$ cat src/rtl/uart_rx_gen2.sv
// uart_rx_gen2: oversampling UART receiver with majority-vote sampling, parity/stop checking and a one-word hold register
module uart_rx_gen2 #(
  parameter int FREQ       = 50_000_000,
  parameter int BAUDRATE   = 19200,
  parameter int OVERSAMPLE = 16,
  parameter int DATA_BITS  = 8,
  parameter int PARITY     = 0,
  parameter int STOP_BITS  = 1
) (
  input  logic                 clk,
  input  logic                 rst,
  input  logic                 rx,
  output logic [DATA_BITS-1:0] rx_data,
  output logic                 rx_valid,
  input  logic                 rx_ready,
  output logic                 parity_err,
  output logic                 frame_err,
  output logic                 overrun,
  output logic                 busy
);
  localparam int DIV_RAW = FREQ / (BAUDRATE * OVERSAMPLE);
  localparam int DIV = DIV_RAW < 1 ? 1 : DIV_RAW;
  localparam int CW = DIV > 1 ? $clog2(DIV) : 1;
  localparam int PW = $clog2(OVERSAMPLE);
  localparam int BW = $clog2(DATA_BITS);
  localparam logic [CW-1:0] C_MAX = CW'(DIV - 1);
  localparam logic [PW-1:0] P_LO = PW'(OVERSAMPLE / 2 - 1);
  localparam logic [PW-1:0] P_MID = PW'(OVERSAMPLE / 2);
  localparam logic [PW-1:0] P_HI = PW'(OVERSAMPLE / 2 + 1);
  localparam logic [PW-1:0] P_MAX = PW'(OVERSAMPLE - 1);
  localparam logic [BW-1:0] B_MAX = BW'(DATA_BITS - 1);
  localparam logic S_LAST = 1'(STOP_BITS - 1);
  localparam logic ODD = PARITY == 1;

  typedef enum logic [2:0] {S_IDLE, S_START, S_DATA, S_PAR, S_STOP} state_t;

  state_t               state;
  logic [1:0]           sync;
  logic                 rx_s;
  logic [CW-1:0]        cnt;
  logic                 tick;
  logic [PW-1:0]        phase;
  logic [BW-1:0]        bit_cnt;
  logic                 stop_cnt;
  logic [1:0]           smp;
  logic                 armed;
  logic [DATA_BITS-1:0] shreg;
  logic                 perr;
  logic                 ferr;
  logic                 maj;
  logic                 done;

  assign rx_s = sync[1];
  assign tick = cnt == C_MAX;
  assign maj = (smp[0] & smp[1]) | (rx_s & (smp[0] | smp[1]));
  assign done = tick && state == S_STOP && phase == P_HI && stop_cnt == S_LAST;
  assign busy = state != S_IDLE;

  always_ff @(posedge clk or posedge rst)
    if (rst) sync <= 2'b11;
    else sync <= {sync[0], rx};

  always_ff @(posedge clk or posedge rst)
    if (rst) cnt <= '0;
    else cnt <= tick ? '0 : cnt + 1'b1;

  always_ff @(posedge clk or posedge rst) begin
    if (rst) begin
      state      <= S_IDLE;
      phase      <= '0;
      bit_cnt    <= '0;
      stop_cnt   <= 1'b0;
      smp        <= '0;
      armed      <= 1'b0;
      shreg      <= '0;
      perr       <= 1'b0;
      ferr       <= 1'b0;
      rx_data    <= '0;
      rx_valid   <= 1'b0;
      parity_err <= 1'b0;
      frame_err  <= 1'b0;
      overrun    <= 1'b0;
    end else begin
      overrun <= done && rx_valid && !rx_ready;
      // a completed frame only replaces the held word if the slot is free or being drained this clk
      if (done && (!rx_valid || rx_ready)) begin
        rx_data    <= shreg;
        parity_err <= perr;
        frame_err  <= ferr | ~maj;
        rx_valid   <= 1'b1;
      end else if (rx_valid && rx_ready) rx_valid <= 1'b0;
      if (state == S_IDLE && rx_s) armed <= 1'b1;
      if (tick) begin
        if (phase == P_LO || phase == P_MID) smp <= {smp[0], rx_s};
        phase <= (state == S_IDLE || phase == P_MAX) ? '0 : phase + 1'b1;
        case (state)
          S_IDLE:
            if (armed && !rx_s) begin
              state <= S_START;
              perr  <= 1'b0;
              ferr  <= 1'b0;
            end
          S_START:
            if (phase == P_HI && maj) state <= S_IDLE;
            else if (phase == P_MAX) begin
              state   <= S_DATA;
              bit_cnt <= '0;
            end
          S_DATA: begin
            if (phase == P_HI) shreg <= {maj, shreg[DATA_BITS-1:1]};
            if (phase == P_MAX) begin
              bit_cnt  <= bit_cnt + 1'b1;
              stop_cnt <= 1'b0;
              if (bit_cnt == B_MAX) state <= PARITY != 0 ? S_PAR : S_STOP;
            end
          end
          S_PAR: begin
            if (phase == P_HI) perr <= maj ^ (^shreg) ^ ODD;
            if (phase == P_MAX) state <= S_STOP;
          end
          S_STOP:
            if (phase == P_HI) begin
              ferr <= ferr | ~maj;
              if (done) begin
                state <= S_IDLE;
                armed <= 1'b0;
              end
            end else if (phase == P_MAX) stop_cnt <= stop_cnt + 1'b1;
          default: state <= S_IDLE;
        endcase
      end
    end
  end
endmodule

$ cat config.mk
export PLATFORM = asap7
export DESIGN_NAME = uart_rx_gen2
export DESIGN_NICKNAME = d
export VERILOG_FILES = /design/src/rtl/uart_rx_gen2.sv
export SDC_FILE = /design/constraint.sdc
export NUM_CORES = 1
export LEC_CHECK = 0
export BUFFER_PORTS_ARGS = -buffer_cell BUFx2_ASAP7_75t_R
export CORE_AREA = 1.2 1.2 10.2 10.4
export CORNER = BC
export DETAILED_ROUTE_END_ITERATION = 7
export DIE_AREA = 0 0 11.4 11.6
export HOLD_SLACK_MARGIN = 12.0
export PLACE_DENSITY = 0.67
export SLEW_MARGIN = 20
export SYNTH_ARGS = -nofsm -noshare
export SYNTH_HDL_FRONTEND = slang
export SYNTH_SLANG_ARGS = --single-unit
$ cat constraint.sdc
# times in ps, capacitances in fF
create_clock -name clk -period 220 [get_ports clk]
set_input_delay 11 -clock clk [delete_from_list [all_inputs] [get_ports clk]]
set_output_delay 11 -clock clk [all_outputs]
set_load 0.5 [all_outputs]
==> qor.txt, run 1 <==
Die Y: 11.6 microns
WL/cell: 1.48 microns
Synth Flop Type: DFFASRHQNx1
sequence of cells on the critical path: INVx1 > AND4x2 > BUFx3 > NAND2x1 > OR3x1 > OR3x1 > OAI21x1
pin count of the biggest net entering global routing: 27
Clk network pwr share: 0.425
fmax: 4.74 GHz
routed vias/inst: 5.94
final worst setup slack: 8.85 ps
Leak: 22.7 nW
Ports: 17
vias in the first global route: 2,119
Final Slew Violations: 0
Clock Skews: 5.41 ps
Mapped Cells: 239
endpoints failing hold: 0
final period utilization: 0.960
CP peak stage delay: 53 ps
DIE WIDTH: 11.4 microns
htree depth: 2
worst path required time: 248 ps
delay-heaviest family, CP: simple AND/OR/NAND/NOR gates
post-CTS sizing: 0
Register Area: 17.4 sq um
Buf+Inv Stages, Crit Path: 2
wire length on M4: 33 microns
XOR/XNOR share of the synthesized area: 0.0586
pre-CTS WS: 12.0 ps
R2R Setup Slk: 9 ps
Int Pwr: 0.230 mW
initial DRC count: 43
latest clock arrival within the worst-skew pair: 43 ps
Initial Util: 0.448
total number of vias: 2,321
CP Capture Type: flop
status: complete, no violations
GPL Wtd Cong: 0.558
crit start category: flop
switching part of the total: 0.359
maximum capacitance violations: 0
DRT Pass-1 Iters: 2
worst endpoint data arrival time: 239 ps
number of fill cells: 404
Post-DRT Antenna Nets: 0
area of the multi-input gates: 15.5 sq um
Max Fanout on Critical Path: 11
post-synthesis sequential area ratio: 0.490
Synth area leaders: DFFASRHQNx1, AO21x1, AOI21x1
nets: 328
final wirelength: 580 microns
final setup violation count: 0
Worst IR Drop VDD: 2.83 mV
Core Region: 79.4 sq um
Final min period: 211 ps
fin util: 0.533
Adder-Cell Fraction of Synth Area: 0.00369
hpwl dp: 415 microns
Worst-Margin Slew: 69.0 ps
Synth async-reset ratio: 1.00
Antenna diodes: 0
Worst path slowest cell: DFFASRHQNx1
Yosys warning total: 1
post-synthesis simple-gate area fraction: 0.202
Synth-to-Final Area Change: 18.8%
routed wl M3: 301 microns
CTS Buf Count: 5
clock-pin slew on the worst setup and hold paths: 35 ps
Seq cells post-synth: 46
drt drc: 0
min-delay worst type: in2async
Sink Count: 46
synth unique cells: 31
CTS root buffer: BUFx2
Fin Setup TNS: 0 ps
Worst Reg-to-Reg Cells: 7
cell mode on critical path: OR3x1
largest area contributor in the synthesized netlist: DFFASRHQNx1
compound-cell area share of the yosys netlist: 0.169
post-synthesis average cell area: 0.149 sq um
Rel. slew slack: 0.785
critical path class: reg2reg
Comb pwr share: 0.062
first-pass GRT wire length: 958 microns
fraction of layout cells with a size suffix above 1: 0.338
I/O Buffers: 16
gr ovfl total: 0
unrepaired setup endpoints after global routing: false
clock buffer depth: 2
GR Util All Layers: 0.0539
main combinational cell family by area after synthesis: simple AND/OR/NAND/NOR gates
die footprint: 132 sq um
PD cells: 8470 nW/um^2
NetSw: 0.129 mW
sequential share of power: 0.513
area of the mapped netlist: 35.6 sq um
Worst path depth: 7
Rows: 33
worst hold slack: 16.8 ps
M2 Wirelength: 235 microns
CTS tree: built
top-area cell type share of the netlist area: 0.490
[what timing repair did]
action / CTS / global route
setup buffers: 0 / 0
setup endpoints to repair: 0 / 3
endpoints found under the hold margin: 50 / 0
hold buffers: 11 / 0
[per-stage QoR]
stage               cells  cell area, sq um  power, mW
global route          391              42.3      0.373
floorplan             284              37.6      0.204
detailed placement    371              40.8      0.208
CTS                   390              42.2      0.362
finish                391              42.3      0.358
global placement      371              40.8      0.208
[flip-flops by register name, summed over array words and instances, names as in the netlist]
name	count
smp	2
parity_err	1
state	3
cnt	8
phase	4
rx_valid	1
perr	1
bit_cnt	3
armed	1
sync	2
ferr	1
overrun	1
frame_err	1
rx_data	8
stop_cnt	1
shreg	8
[cells in the mapped netlist (3+ instances only)]
cell         count
AND2x2          18
AND4x2           5
OAI21x1          6
XOR2x2           3
NAND2x1         18
OA211x2          3
NOR2x1           5
XNOR2x2         10
OR3x1            7
AND3x1          12
AND4x1           4
AO21x1          19
AOI21x1         14
OA21x2          15
INVx1           33
DFFASRHQNx1     46
[worst register-to-register path: stages, from the launching register on]
cell and delay (ps):
DFFASRHQNx1 53, INVx1 15, AND4x2 29, BUFx3 17, NAND2x1 23, OR3x1 31, OR3x1 24, OAI21x1 6
[kinds of logic after synthesis]
group / Yosys count
compound gates: 58
buf+inv: 44
other cells: 1
simple gates: 76
flops: 46
xor+xnor: 13
fa+ha+maj: 1
[power by group through the flow]
stage | sequential, mW | combinational [mW] | clock (mW)
4_1_cts | 0.184 | 0.0218 | 0.156
3_5_place_dp | 0.190 | 0.0180 | 0
2_1_floorplan | 0.191 | 0.0132 | 0
6_report | 0.184 | 0.0221 | 0.152
5_1_grt | 0.184 | 0.0239 | 0.165
3_3_place_gp | 0.190 | 0.0179 | 0
[final timing paths]
path / end / start
min: shreg[2] / rst
min in group clk: rx_data[0] / rx_ready
min reg2reg: sync[1] / sync[0]
max: perr / cnt[5]
max in group asynchronous: sync[0] / rst
max reg2reg: perr / cnt[5]
[metal layers]
metal  up-vias  track usage  part of all wire
M2        1318        0.125              0.41
M4          12       0.0150             0.057
M6           0            0                 0
M1         910            -                 -
M7           -            0                 0
M3          81        0.108              0.52
M5           0       0.0139             0.017
[area by class of cell]
class / instances / area share
repair buffers: 40 / 0.0734
multi-input cells: 149 / 0.367
flip-flops and latches: 46 / 0.412
inverters: 36 / 0.0396
well taps: 66 / 0.0455
clock inverters: 3 / 0.00586
clock buffers: 5 / 0.00861
tie cells: 46 / 0.0476
[layout by cell type (no fill, tap or decap)]
cell         Yosys  routed
DFFASRHQNx1     46      46
TIEHIx1          1      46
INVx1           33      33
BUFx2            2      32
AO21x1          19      19
AND2x2          18      18
NAND2x1         18      18
OA21x2          15      15
AOI21x1         14      14
BUFx3            1      13
AND3x1          12      12
XNOR2x2         10      10
OR3x1            7       7
OAI21x1          6       6
AND4x2           5       5
NOR2x1           5       5
OA211x2          3       4
AND4x1           4       4
INVx4            2       4
XOR2x2           3       3
OR4x1            2       2
OR5x1            2       2
INVx2            1       1
NOR3x1           1       1
AND3x4           1       1
MAJx2            1       1
OA22x2           1       1
AND2x4           1       1
INVx3            0       1
(Power assumes the default switching activity.)
==> run 2: changes to the inputs <==
ABC_AREA = 1   (was default)
CORE_AREA = 1.2 1.2 10.5 10.7   (was 1.2 1.2 10.2 10.4)
DIE_AREA = 0 0 11.7 11.9   (was 0 0 11.4 11.6)
==> run 2 against run 1 <==
Worst setup slack lost 0.36 ps. Sequential power barely moved. Via count shrank 0.86%. Fmax fell by 0.17%. Critical endpoint is now rx_data[3]. Largest cell class is now multi-input gates. Largest power group unchanged.
==> qor.txt, run 2 <==
R2R Setup Slk: 8 ps (about the same)
initial DRC count: 47 (+9.3%)
crit start category: flop
GPL Wtd Cong: 0.532 (-4.6%)
Int Pwr: 0.231 mW (+0.43%)
clock buffer depth: 2 (unchanged)
vias in the first global route: 2,215 (+4.5%)
Sink Count: 46 (unchanged)
Rel. slew slack: 0.795 (+0.0109)
switching part of the total: 0.365 (+0.00612)
PD cells: 8070 nW/um^2 (-4.8%)
Clk network pwr share: 0.438 (+0.013)
htree depth: 2 (unchanged)
critical path class: reg2reg
total number of vias: 2,301 (-0.86%)
Leak: 23.3 nW (+2.5%)
Comb pwr share: 0.061 (about the same)
latest clock arrival within the worst-skew pair: 43 ps (about the same)
Yosys warning total: 1 (unchanged)
post-CTS sizing: 0 (unchanged)
Seq cells post-synth: 46 (unchanged)
routed vias/inst: 5.44 (-8.4%)
wire length on M4: 43 microns (+30%)
min-delay worst type: in2async
Rows: 34 (+3.0%)
Post-DRT Antenna Nets: 0 (unchanged)
most frequent cells in the layout: INVx1, DFFASRHQNx1, TIEHIx1
Synth async-reset ratio: 1.00 (unchanged)
Placed Area: 43.2 sq um (+5.9%)
DIE WIDTH: 11.7 microns (+2.6%)
NetSw: 0.133 mW (+3.1%)
nets: 358 (+9.1%)
final period utilization: 0.961 (+0.00164)
Synth-to-Final Area Change: 19.0%
area of the mapped netlist: 37.9 sq um (+6.3%)
die footprint: 139 sq um (+5.3%)
Max Fanout on Critical Path: 20 (+9)
top-area cell type share of the netlist area: 0.461 (-0.0291)
final setup violation count: 0 (unchanged)
Worst IR Drop VDD: 2.60 mV (-8.1%)
endpoints failing hold: 0 (unchanged)
CTS tree: built
final instance area: 45.1 sq um (+6.5%)
Synth top cells by count: DFFASRHQNx1, INVx1, NOR2x1
Antenna diodes: 0 (unchanged)
Clock Skews: 5.31 ps (-0.101 ps)
Worst-Margin Slew: 65.5 ps (-3.50 ps)
CTS Buf Count: 5 (unchanged)
hpwl dp: 423 microns (+2.0%)
GR Util All Layers: 0.0538 (about the same)
status: complete, no violations
gr ovfl total: 0 (unchanged)
Fin Setup TNS: 0 ps (unchanged)
fraction of layout cells with a size suffix above 1: 0.313 (-0.0258)
post-synthesis average cell area: 0.142 sq um (-4.5%)
final wirelength: 551 microns (-5.0%)
Core Region: 84.8 sq um (+6.8%)
WL/cell: 1.30 microns (-12%)
Ports: 17 (unchanged)
number of fill cells: 461 (+14%)
biggest regs: cnt (8), rx_data (8), shreg (8)
M2 Wirelength: 230 microns (-2.1%)
worst path required time: 251 ps (+3 ps)
unrepaired setup endpoints after global routing: false
Initial Util: 0.447 (-0.00197)
CTS root buffer: BUFx2
maximum capacitance violations: 0 (unchanged)
CP Capture Type: flop
Final Slew Violations: 0 (unchanged)
pin count of the biggest net entering global routing: 24 (-11%)
fmax: 4.73 GHz (-0.17%)
Final min period: 212 ps (+0.362 ps)
I/O Buffers: 16 (unchanged)
Synth Flop Type: DFFASRHQNx1
largest area contributor in the synthesized netlist: DFFASRHQNx1
sequential share of power: 0.501 (-0.012)
post-synthesis sequential area ratio: 0.461 (-0.0291)
Synth area leaders: DFFASRHQNx1, NOR2x1, NAND2x1
worst endpoint data arrival time: 242 ps (+3 ps)
routed wl M3: 270 microns (-10%)
first-pass GRT wire length: 996 microns (+4.0%)
Mapped Cells: 266 (+11%)
drt drc: 0 (unchanged)
synth unique cells: 27 (-13%)
DRT Pass-1 Iters: 3 (+1)
total power: 0.363 mW (+1.4%)
Die Y: 11.9 microns (+2.6%)
clock-pin slew on the worst setup and hold paths: 36 ps (about the same)
[run 2: timing repair]
action / in CTS / in global routing
hold buffers: 14 / 0
setup buffers: 0 / 2
endpoints found under the hold margin: 16 / 0
setup endpoints to repair: 0 / 1
[run 2: cell type report]
cell class / instances / area (sq um) / share of cell area
flip-flops and latches: 46 / 17.4 / 0.387
clock inverters: 3 / 0.292 / 0.00647
repair buffers: 39 / 2.97 / 0.0660
inverters: 51 / 2.35 / 0.0521
clock buffers: 5 / 0.365 / 0.00809
multi-input cells: 165 / 17.6 / 0.392
well taps: 68 / 1.98 / 0.0440
tie cells: 46 / 2.01 / 0.0447
[run 2: per-stage QoR]
stage	hold WS (ps)	cells	worst slack [ps]	utilization
6_report	16.7	423	8.49	0.531
5_1_grt	17.3	423	1.18	0.531
4_1_cts	16.6	421	7.86	0.529
3_5_place_dp	12.1	399	13.7	0.510
3_3_place_gp	12.1	399	16.9	0.510
2_1_floorplan	1.03	311	17.1	-
[run 2: worst paths after layout]
| kind | startpoint | end | cells past startpoint |
|---|---|---|---|
| hold reg to reg | sync[0] | sync[1] | 1 |
| min in group clk | rx | sync[0] | 6 |
| setup / recovery | cnt[1] | rx_data[3] | 8 |
| setup reg to reg | cnt[1] | rx_data[3] | 8 |
| hold / removal | rst | sync[0] | 6 |
| max in group asynchronous | rst | ferr | 7 |
[run 2: cells by family (layout without fill, tap and decap cells)]
logic type	Yosys count	count (layout)	synth area share
adder cells (fa/ha/maj)	1	1	0.00347
AO/OA/AOI/OAI	51	51	0.139
XOR/XNOR	13	13	0.0551
flip-flops	46	46	0.461
buffers and inverters	54	98	0.0720
other	1	46	0.00116
AND/OR/NAND/NOR	100	100	0.268
[run 2: layer usage]
metal / share of wire / vias to the layer above / global-route usage
M7: 0 / - / 0
M6: 0 / 0 / 0
M5: 0.013 / 0 / 0.0112
M4: 0.078 / 9 / 0.0173
M3: 0.49 / 72 / 0.109
M2: 0.42 / 1277 / 0.125
M1: - / 943 / -
[run 2: power groups by stage]
stage / Sequential (mW) / Combinational, mW / Clock (mW)
floorplan: 0.188 / 0.0136 / 0
CTS: 0.182 / 0.0222 / 0.164
global route: 0.182 / 0.0244 / 0.170
finish: 0.182 / 0.0223 / 0.159
global placement: 0.188 / 0.0171 / 0
detailed placement: 0.188 / 0.0171 / 0
[run 2: critical path, cell delays in order (launching register included)]
cell and delay, ps:
DFFASRHQNx1 64, NAND2x2 19, NOR2x2 10, NAND2x2 12, NOR2x2 11, NAND2x2 15
INVx3 9, NAND2x2 30, AO21x2 25
==> run 3: changes to the inputs <==
CTS_BUF_LIST = BUFx4_ASAP7_75t_R   (was default)
RECOVER_POWER = 25   (was default)
==> run 3 against run 2 <==
Total power is 6.0% higher. Combinational power is 3% lower. Global-route usage hardly changed. Clock skew is 2.0 ps lower. Wire length is 0.18% higher. Final cell count is 0.71% lower. Die area stayed put. Highest routed layer unchanged.
==> qor.txt, run 3 (synthesis results as in run 2) <==
Hold Crit Start: rx_ready
GPL Wtd Cong: 0.532 (unchanged)
reg2reg end: rx_data[3]
R2R Setup Slk: 11 ps (+2 ps)
r2r startpoint: cnt[0]
PD cells: 8580 nW/um^2 (+6.3%)
WL/cell: 1.31 microns (+0.90%)
CP Capture Type: flop
Post-DRT Antenna Nets: 0 (unchanged)
fraction of layout cells with a size suffix above 1: 0.307 (-0.00586)
gr ovfl total: 0 (unchanged)
drt drc: 0 (unchanged)
Core Region: 84.8 sq um (unchanged)
Initial Util: 0.447 (unchanged)
final setup violation count: 0 (unchanged)
clock buffer depth: 2 (unchanged)
critical path class: reg2reg
Fin Setup TNS: 0 ps (unchanged)
first-pass GRT wire length: 994 microns (-0.20%)
crit start category: flop
worst path required time: 252 ps (about the same)
final wirelength: 552 microns (+0.18%)
Hold Path Depth: 5
Worst Reg-to-Reg Cells: 9 (+1)
Sink Count: 46 (unchanged)
total number of vias: 2,311 (+0.43%)
Worst-Margin Slew: 73.8 ps (+8.31 ps)
nets: 355 (-0.84%)
M2 Track Usage GR: 0.125 (-0.000265)
Worst path slowest cell: DFFASRHQNx1
most frequent cells in the layout: INVx1, DFFASRHQNx1, TIEHIx1
Hold Path End: overrun
total power: 0.385 mW (+6.0%)
htree depth: 2 (unchanged)
number of fill cells: 465 (+0.87%)
worst hold slack: 11.9 ps (-4.73 ps)
endpoints failing hold: 0 (unchanged)
Final min period: 209 ps (-2.47 ps)
pre-CTS WS: 13.7 ps (unchanged)
unrepaired setup endpoints after global routing: false
latest clock arrival within the worst-skew pair: 44 ps (about the same)
Rows: 34 (unchanged)
Die Y: 11.9 microns (unchanged)
CTS root buffer: BUFx4
initial DRC count: 43 (-8.5%)
pin count of the biggest net entering global routing: 24 (unchanged)
DRT Pass-1 Iters: 3 (unchanged)
Ports: 17 (unchanged)
hpwl dp: 423 microns (unchanged)
M4 GRT Util: 0.0158 (-0.00144)
Leak: 23.2 nW (-0.57%)
Max Fanout on Critical Path: 20 (unchanged)
CTS Buf Count: 5 (unchanged)
Clock Skews: 3.27 ps (-2.04 ps)
final worst setup slack: 11.0 ps (+2.47 ps)
Worst IR Drop VDD: 3.81 mV (+47%)
final period utilization: 0.950 (-0.0112)
die footprint: 139 sq um (unchanged)
I/O Buffers: 16 (unchanged)
CP peak stage delay: 59 ps (-6 ps)
status: complete, no violations
Antenna diodes: 0 (unchanged)
clock-pin slew on the worst setup and hold paths: 21 ps (-14 ps)
min-delay worst type: in2reg
GR Util All Layers: 0.0535 (-0.000306)
DIE WIDTH: 11.7 microns (unchanged)
sequence of cells on the critical path: INVx3 > NAND2x2 > NOR2x2 > NAND2x2 > NOR2x2 > NAND2x2 > INVx3 > NAND2x2 > AO21x2
maximum capacitance violations: 0 (unchanged)
vias in the first global route: 2,217 (+0.090%)
CTS tree: built
cell mode on critical path: NAND2x2
biggest regs: cnt (8), rx_data (8), shreg (8)
routed vias/inst: 5.50 (+1.2%)
worst endpoint data arrival time: 241 ps (-2 ps)
Rel. slew slack: 0.769 (-0.0260)
fmax: 4.78 GHz (+1.2%)
M3 Track Usage GR: 0.109 (+0.000672)
Synth-to-Final Area Change: 18.7%
Final Slew Violations: 0 (unchanged)
busiest grt layer: M2
run 3: cell count changes in the layout (fill, tap and decap cells not counted), sizes merged:
cell,delta
BUF,-3
run 3: how the worst max path moves through the flow:
stage	from	endpoint	slack [ps]	depth (start not counted)
3_5_place_dp	cnt[0]	rx_data[3]	14	9
5_1_grt	cnt[0]	rx_data[1]	3	9
3_3_place_gp	cnt[0]	rx_data[1]	17	9
6_report	cnt[0]	rx_data[3]	11	9
2_1_floorplan	cnt[1]	shreg[3]	17	9
4_1_cts	cnt[0]	parity_err	11	9
run 3: routing by layer:
metal,routed length (microns),part of all wire,vias to the layer above
M7,0,0,-
M6,0,0,0
M5,7,0.013,0
M4,42,0.076,9
M3,271,0.49,73
M2,232,0.42,1292
M1,-,-,937
run 3: layout make-up:
cell class	instances	area [sq um]	area share
Multi-Input combinational cell	165	17.6	0.393
Sequential cell	46	17.4	0.388
Timing Repair Buffer	36	2.70	0.0600
Inverter	51	2.35	0.0523
Tie cell	46	2.01	0.0448
Tap cell	68	1.98	0.0441
Clock buffer	5	0.510	0.0114
Clock inverter	3	0.292	0.00649
run 3: repair_timing:
action,CTS,global route
setup buffers,0,0
gates resized for setup,0,0
hold endpoints to repair,16,0
hold buffers,13,0
run 3: worst max-delay path: cells and delay by family (launching register included):
kind,cells,cell delay [ps]
compound gates,1,25
buf+inv,2,20
flops,1,59
simple gates,6,89
run 3: metrics by stage:
step           std cells  utilization  cell area, sq um
2_1_floorplan        311            -              39.8
3_3_place_gp         399        0.510              43.2
3_5_place_dp         399        0.510              43.2
4_1_cts              420        0.530              45.0
6_report             420        0.530              44.9
5_1_grt              420        0.530              44.9
run 3: report_power, final:
| part | switching (mW) | internal (mW) | total, mW | leakage, nW |
|---|---|---|---|---|
| Sequential | 0.000514 | 0.181 | 0.182 | 4.74 |
| Clock | 0.116 | 0.0656 | 0.182 | 0.609 |
| Combinational | 0.0160 | 0.00555 | 0.0216 | 17.8 |
